$ cat src/rtl/bp_pkg.sv
// Shared types and constants for the fetch-redirect branch predictor.
package bp_pkg;

    localparam int unsigned XLEN      = 32;
    localparam int unsigned MAX_TAG_W = 30;

    // 2-bit direction counter states; bit 1 is the taken prediction
    typedef enum logic [1:0] {
        SNT = 2'b00,
        WNT = 2'b01,
        WT  = 2'b10,
        ST  = 2'b11
    } ctr_e;

    localparam ctr_e CTR_RESET = WNT;
    localparam ctr_e CTR_ALLOC = WT;

    localparam logic [XLEN-1:0] STAT_MAX = 32'hFFFF_FFFF;

    // Tag field is sized for the widest legal tag; narrower tags are zero-extended
    typedef struct packed {
        logic                 valid;
        logic [MAX_TAG_W-1:0] tag;
        logic [XLEN-1:0]      target;
        ctr_e                 ctr;
    } btb_entry_t;

    function automatic logic [XLEN-1:0] sat_inc(input logic [XLEN-1:0] v);
        return (v == STAT_MAX) ? v : v + XLEN'(1);
    endfunction

endpackage

$ cat src/rtl/branch_predictor_if.sv
// IF lookup, EX resolution and statistics signals between the pipeline and the predictor.
interface branch_predictor_if;
    import bp_pkg::*;

    logic [XLEN-1:0] if_pc;
    logic            prediction;
    logic [XLEN-1:0] control_pc;

    logic            ex_valid;
    logic [XLEN-1:0] ex_pc;
    logic            ex_is_branch;
    logic            ex_taken;
    logic [XLEN-1:0] ex_target;
    logic            ex_pred;
    logic [XLEN-1:0] ex_pred_pc;

    logic            flush;
    logic [XLEN-1:0] pc_branch;

    logic [XLEN-1:0] branch_cnt;
    logic [XLEN-1:0] mispred_cnt;

    modport master (
        output if_pc, ex_valid, ex_pc, ex_is_branch, ex_taken, ex_target, ex_pred, ex_pred_pc,
        input  prediction, control_pc, flush, pc_branch, branch_cnt, mispred_cnt
    );

    modport slave (
        input  if_pc, ex_valid, ex_pc, ex_is_branch, ex_taken, ex_target, ex_pred, ex_pred_pc,
        output prediction, control_pc, flush, pc_branch, branch_cnt, mispred_cnt
    );

endinterface

$ cat src/rtl/bp_sat_counter.sv
// 2-bit saturating up/down counter, next-state only.
module bp_sat_counter
    import bp_pkg::*;
(
    input  ctr_e i_ctr,
    input  logic i_inc,
    output ctr_e o_ctr_c
);

    always_comb begin
        o_ctr_c = i_ctr;
        if (i_inc) begin
            if (i_ctr != ST) o_ctr_c = ctr_e'(2'(i_ctr) + 2'd1);
        end else begin
            if (i_ctr != SNT) o_ctr_c = ctr_e'(2'(i_ctr) - 2'd1);
        end
    end

endmodule

$ cat src/rtl/branch_predictor.sv
// Direct-mapped BTB with 2-bit direction counters; drives IF prediction and EX mispredict flush.
module branch_predictor
    import bp_pkg::*;
#(
    parameter int unsigned ENTRIES = 16,
    parameter int unsigned TAG_W   = 26
) (
    input  logic               clk,
    input  logic               rst_n,
    branch_predictor_if.slave  bus
);

    localparam int unsigned IDX_W = $clog2(ENTRIES);
    localparam int unsigned TAG_LO = IDX_W + 2;

    btb_entry_t r_btb [ENTRIES];

    logic [XLEN-1:0] r_branch_cnt;
    logic [XLEN-1:0] r_mispred_cnt;

    logic [IDX_W-1:0]     w_if_idx;
    logic [MAX_TAG_W-1:0] w_if_tag;
    btb_entry_t           w_if_entry;
    logic                 w_if_hit;
    logic                 w_prediction;

    logic [IDX_W-1:0]     w_ex_idx;
    logic [MAX_TAG_W-1:0] w_ex_tag;
    btb_entry_t           w_ex_entry;
    logic                 w_ex_hit;
    ctr_e                 w_ctr_next;

    logic                 w_resolve;
    logic                 w_flush;
    logic [XLEN-1:0]      w_pc_branch;

    // Byte-offset bits never take part in indexing or tagging
    logic w_unused_ok;
    assign w_unused_ok = ^{bus.if_pc[1:0], bus.ex_pc[1:0]};

    assign w_if_idx = bus.if_pc[2 +: IDX_W];
    assign w_if_tag = MAX_TAG_W'(bus.if_pc[TAG_LO +: TAG_W]);
    assign w_ex_idx = bus.ex_pc[2 +: IDX_W];
    assign w_ex_tag = MAX_TAG_W'(bus.ex_pc[TAG_LO +: TAG_W]);

    // Asynchronous-read lookup for the fetch PC
    always_comb begin
        w_if_entry   = r_btb[w_if_idx];
        w_if_hit     = w_if_entry.valid && (w_if_entry.tag == w_if_tag);
        w_prediction = w_if_hit && w_if_entry.ctr[1];
    end

    always_comb begin
        w_ex_entry = r_btb[w_ex_idx];
        w_ex_hit   = w_ex_entry.valid && (w_ex_entry.tag == w_ex_tag);
    end

    // Mispredict detection: wrong direction, wrong target, or a prediction on a non-branch
    always_comb begin
        w_resolve   = bus.ex_valid && bus.ex_is_branch;
        w_flush     = 1'b0;
        w_pc_branch = '0;
        if (w_resolve && (bus.ex_taken != bus.ex_pred)) w_flush = 1'b1;
        if (w_resolve && bus.ex_taken && bus.ex_pred && (bus.ex_target != bus.ex_pred_pc))
            w_flush = 1'b1;
        if (bus.ex_valid && !bus.ex_is_branch && bus.ex_pred) w_flush = 1'b1;
        if (w_flush)
            w_pc_branch = (w_resolve && bus.ex_taken) ? bus.ex_target : bus.ex_pc + XLEN'(4);
    end

    bp_sat_counter u_sat_counter (
        .i_ctr   (w_ex_entry.ctr),
        .i_inc   (bus.ex_taken),
        .o_ctr_c (w_ctr_next)
    );

    always_ff @(posedge clk or negedge rst_n) begin
        if (!rst_n) begin
            for (int unsigned i = 0; i < ENTRIES; i++) begin
                r_btb[i] <= '{valid: 1'b0, tag: '0, target: '0, ctr: CTR_RESET};
            end
        end else if (bus.ex_valid) begin
            if (bus.ex_is_branch) begin
                if (w_ex_hit) begin
                    r_btb[w_ex_idx].ctr <= w_ctr_next;
                    if (bus.ex_taken) r_btb[w_ex_idx].target <= bus.ex_target;
                end else if (bus.ex_taken) begin
                    r_btb[w_ex_idx] <= '{valid: 1'b1, tag: w_ex_tag,
                                         target: bus.ex_target, ctr: CTR_ALLOC};
                end
            end else if (w_ex_hit) begin
                // A non-branch that hits means a stale alias; drop it
                r_btb[w_ex_idx].valid <= 1'b0;
            end
        end
    end

    always_ff @(posedge clk or negedge rst_n) begin
        if (!rst_n) begin
            r_branch_cnt  <= '0;
            r_mispred_cnt <= '0;
        end else begin
            if (w_resolve) r_branch_cnt  <= sat_inc(r_branch_cnt);
            if (w_flush)   r_mispred_cnt <= sat_inc(r_mispred_cnt);
        end
    end

    assign bus.prediction  = w_prediction;
    assign bus.control_pc  = w_prediction ? w_if_entry.target : '0;
    assign bus.flush       = w_flush;
    assign bus.pc_branch   = w_pc_branch;
    assign bus.branch_cnt  = r_branch_cnt;
    assign bus.mispred_cnt = r_mispred_cnt;

endmodule

$ cat src/flat_wrapper.sv
// flat-port wrapper written by rule: the top's interface ports become plain ports
module branch_predictor_flat import bp_pkg::*;
#(
    parameter int unsigned ENTRIES = 16,
    parameter int unsigned TAG_W   = 26
)
  (clk, rst_n, bus_if_pc, bus_ex_valid, bus_ex_pc, bus_ex_is_branch, bus_ex_taken, bus_ex_target, bus_ex_pred, bus_ex_pred_pc, bus_prediction, bus_control_pc, bus_flush, bus_pc_branch, bus_branch_cnt, bus_mispred_cnt);
  branch_predictor_if bus_i ();
  input  logic clk;
  input  logic rst_n;
  input wire logic [$bits(bus_i.if_pc)-1:0] bus_if_pc;
  input wire logic [$bits(bus_i.ex_valid)-1:0] bus_ex_valid;
  input wire logic [$bits(bus_i.ex_pc)-1:0] bus_ex_pc;
  input wire logic [$bits(bus_i.ex_is_branch)-1:0] bus_ex_is_branch;
  input wire logic [$bits(bus_i.ex_taken)-1:0] bus_ex_taken;
  input wire logic [$bits(bus_i.ex_target)-1:0] bus_ex_target;
  input wire logic [$bits(bus_i.ex_pred)-1:0] bus_ex_pred;
  input wire logic [$bits(bus_i.ex_pred_pc)-1:0] bus_ex_pred_pc;
  output wire logic [$bits(bus_i.prediction)-1:0] bus_prediction;
  output wire logic [$bits(bus_i.control_pc)-1:0] bus_control_pc;
  output wire logic [$bits(bus_i.flush)-1:0] bus_flush;
  output wire logic [$bits(bus_i.pc_branch)-1:0] bus_pc_branch;
  output wire logic [$bits(bus_i.branch_cnt)-1:0] bus_branch_cnt;
  output wire logic [$bits(bus_i.mispred_cnt)-1:0] bus_mispred_cnt;
  assign bus_i.if_pc = bus_if_pc;
  assign bus_i.ex_valid = bus_ex_valid;
  assign bus_i.ex_pc = bus_ex_pc;
  assign bus_i.ex_is_branch = bus_ex_is_branch;
  assign bus_i.ex_taken = bus_ex_taken;
  assign bus_i.ex_target = bus_ex_target;
  assign bus_i.ex_pred = bus_ex_pred;
  assign bus_i.ex_pred_pc = bus_ex_pred_pc;
  assign bus_prediction = bus_i.prediction;
  assign bus_control_pc = bus_i.control_pc;
  assign bus_flush = bus_i.flush;
  assign bus_pc_branch = bus_i.pc_branch;
  assign bus_branch_cnt = bus_i.branch_cnt;
  assign bus_mispred_cnt = bus_i.mispred_cnt;
  branch_predictor #(.ENTRIES(ENTRIES), .TAG_W(TAG_W)) u_core (.clk(clk), .rst_n(rst_n), .bus(bus_i));
endmodule
$ cat config.mk
export PLATFORM = asap7
export DESIGN_NAME = branch_predictor_flat
export DESIGN_NICKNAME = d
export VERILOG_FILES = /design/src/rtl/bp_pkg.sv /design/src/rtl/branch_predictor_if.sv /design/src/rtl/bp_sat_counter.sv /design/src/rtl/branch_predictor.sv /design/src/flat_wrapper.sv
export SDC_FILE = /design/constraint.sdc
export NUM_CORES = 2
export LEC_CHECK = 0
export BUFFER_PORTS_ARGS = -buffer_cell BUFx4_ASAP7_75t_R
export CELL_PAD_IN_SITES_DETAIL_PLACEMENT = 1
export CELL_PAD_IN_SITES_GLOBAL_PLACEMENT = 1
export CORE_MARGIN = 3
export CORE_UTILIZATION = 45
export CORNER = BC
export CTS_BUF_LIST = BUFx8_ASAP7_75t_R BUFx16f_ASAP7_75t_R
export CTS_CLUSTER_SIZE = 40
export DETAILED_ROUTE_END_ITERATION = 10
export GPL_ROUTABILITY_DRIVEN = 0
export PLACE_DENSITY = 0.76
export SLEW_MARGIN = 20
export SYNTH_ARGS = -nofsm -noshare
export SYNTH_HDL_FRONTEND = slang
export SYNTH_SLANG_ARGS = --single-unit
export TNS_END_PERCENT = 20
$ cat constraint.sdc
# times in ps, capacitances in fF
create_clock -name clk -period 400 [get_ports clk]
set_input_delay 20 -clock clk [delete_from_list [all_inputs] [get_ports clk]]
set_output_delay 20 -clock clk [all_outputs]
set_load 2 [all_outputs]
==> out/metrics.yaml <==
syn_inst: 6853
worst_slew_pin_slew_ps: 266
seq_area_frac_synth_pct: 42.8
ant_nets: 0
die_y_um: 51.3
diodes: 0
p_leak_nw: 575
tritoncts: "done"
violations: "negative setup slack"
num_vias: 74500
rsz0062_at_grt: "yes"
irDropWorstVdd_mv: 5.88
track_usage_pct: 13.3
setup_viol: 34
vias_per_cell: 8.62
report.final.hold_viol_count: 0
avgSynthCellArea_sq_um: 0.135
grt_pass1_vias: 65000
synth_top_area_share_pct: 42.8
clock_latency_ps: 82
grt_pass1_wl_mm: 42.7
firstDrtPassIters: 4
ios: 264
hold_path_class: "input port to asynchronous set/reset pin"
dp_hpwl_mm: 20.3
htreeDepth: 2
hold_slack_ps: 4.68
stdcell_count: 8646
dp_slack_ps: -25.5
core_sq_um: 2030
final_cell_mix: "AO21x1, DFFASRHQNx1, TIEHIx1"
die_w_um: 51.3
final_common_cell: "AO21x1"
clock_sink_count: 1040
finalMaxSlewViolations: 0
drive_above_1_share_pct: 25.0
area_growth_pct: 13.8
synth_cell_types: 43
final.setup.worst_slack_ps: -49.5
drc: 0
clkTransAtPathRegs_ps: 14
num_rows: 166
worstPathRequired_ps: 380
drt-wirelength-per-cell_um: 3.51
grt-ovfl-total: 0
crit_arrival_ps: 429
yosys_warnings: 1
fmax_mhz: 2220
tns_ps: -1453
synth_area_leaders: "DFFASRHQNx1, AO21x1, OA211x2"
die-area_sq_um: 2630
port_buffers: 261
fin_skew_ps: 12.8
async_flop_share_pct: 100
relSlewSlack_pct: 16.7
yosys.area.top_type: "DFFASRHQNx1"
power_w: 0.0116
cp-start-kind: "input port"
clockRootBuffer: "BUFx16f"
synth_seq_cells: 1040
cts_made_buffers: 57
cts_buffer_depth: 3
power_density_nw_per_um2: 11100
synth_ff_type: "DFFASRHQNx1"
crit_path_end_kind: "output pin"
drv_cap: 0
nets: 8318
finalCriticalPeriod_ps: 449
initial_core_util_pct: 45.5
status: "finished, violations left"
syn_area_sq_um: 922
drt_iter0_drc: 2025
crit_fanout: 90
post-place-cells: 8306
wl_mm: 30.4
crit_type: "input port to output pin"
fin_crit_sh_pct: 112
grt_max_degree: 115
==> cells by family after synthesis <==
kind of cell	share of synthesized area, %
AND/OR/NAND/NOR	19.0
XOR/XNOR	2.45
AO/OA/AOI/OAI	27.3
other	0.00474
buffers and inverters	8.40
flip-flops	42.8
adder cells (fa/ha/maj)	0.0427
==> final timing paths <==
path / startpoint / endpoint / slack (ps) / cells after the start
max in group asynchronous: rst_n / u_core.r_btb[454] / 198 / 8
worst min-delay path: rst_n / u_core.r_btb[638] / 5 / 5
worst max-delay path: bus_if_pc[2] / bus_control_pc[20] / -49 / 15
min in group clk: bus_ex_pc[28] / u_core.r_btb[771] / 12 / 4
worst max register to register: u_core.r_btb[555] / u_core.r_btb[626] / -2 / 15
worst min register to register: u_core.bus.branch_cnt[31] / u_core.bus.branch_cnt[31] / 40 / 1
==> where the power goes <==
group,switching (W),internal (W),total (W)
Clock,0.00149,0.00152,0.00301
Combinational,0.00155,0.00183,0.00338
Sequential,0.000698,0.00452,0.00522
Total,0.00374,0.00787,0.0116
==> routing by layer <==
metal	up-vias	wire, um	global-route usage (%)	part of all wire (%)
M5	2	1050	2.87	3.5
M4	511	4100	3.39	14
M6	2	0	0	0
M1	24800	-	-	-
M7	-	5	0	0.016
M2	43400	9900	30.2	33
M3	5771	15300	28.3	50
==> repair_timing <==
action                                 in CTS  in global routing
setup endpoints to repair                  33                 45
gates cloned                                2                  0
endpoints found under the hold margin    1204                  0
pin swaps                                  11                  5
resized for setup                          68                 11
hold buffers                              203                  0
setup buffers                              13                 14
==> sequential cells by signal, summed over array words and instances, names as in the netlist <==
signal                  cells
u_core.bus.branch_cnt      32
u_core.bus.mispred_cnt     32
u_core.r_btb              976
==> layout make-up <==
| type | instances | area (sq um) |
|---|---|---|
| repair buffers | 909 | 95.1 |
| inverters | 607 | 26.7 |
| well taps | 416 | 12.1 |
| clock buffers | 73 | 21.1 |
| multi-input cells | 4529 | 452 |
| tie cells | 1040 | 45.5 |
| fillers | 13700 | 976 |
| clock inverters | 32 | 2.71 |
| flip-flops and latches | 1040 | 394 |
==> critical path, stage by stage <==
cell,delay [ps]
BUFx12,19
BUFx24,36
OA211x2,48
OR3x1,21
AND3x1,14
OR2x2,18
XNOR2x2,25
AND4x1,23
AND5x1,28
AND3x1,23
BUFx6f,16
BUFx6f,18
BUFx6f,14
OA21x2,17
BUFx4,19
==> stage by stage <==
step           util [%]  instance area [sq um]
2_1_floorplan         -                    967
3_3_place_gp       49.6                   1000
3_5_place_dp       49.6                   1000
4_1_cts            51.6                   1050
5_1_grt            51.8                   1050
6_report           51.8                   1050
==> synthesized netlist by cell type, types with 10 or more instances <==
cell type and instances:
OAI21x1 34, AND4x1 17, NAND3x1 11, NOR2x1 582, BUFx2 603, AOI221x1 11
BUFx3 60, INVx1 606, OR5x1 18, OA211x2 643, DFFASRHQNx1 1040, AOI21x1 436
XOR2x2 49, AND3x1 166, AOI211x1 10, AND2x2 99, OAI22x1 14, NAND2x1 682
XNOR2x2 91, OR3x1 302, OA21x2 101, AO221x1 16, OR2x2 27, AO21x1 1114
OR4x1 49
(Power assumes the default switching activity.)
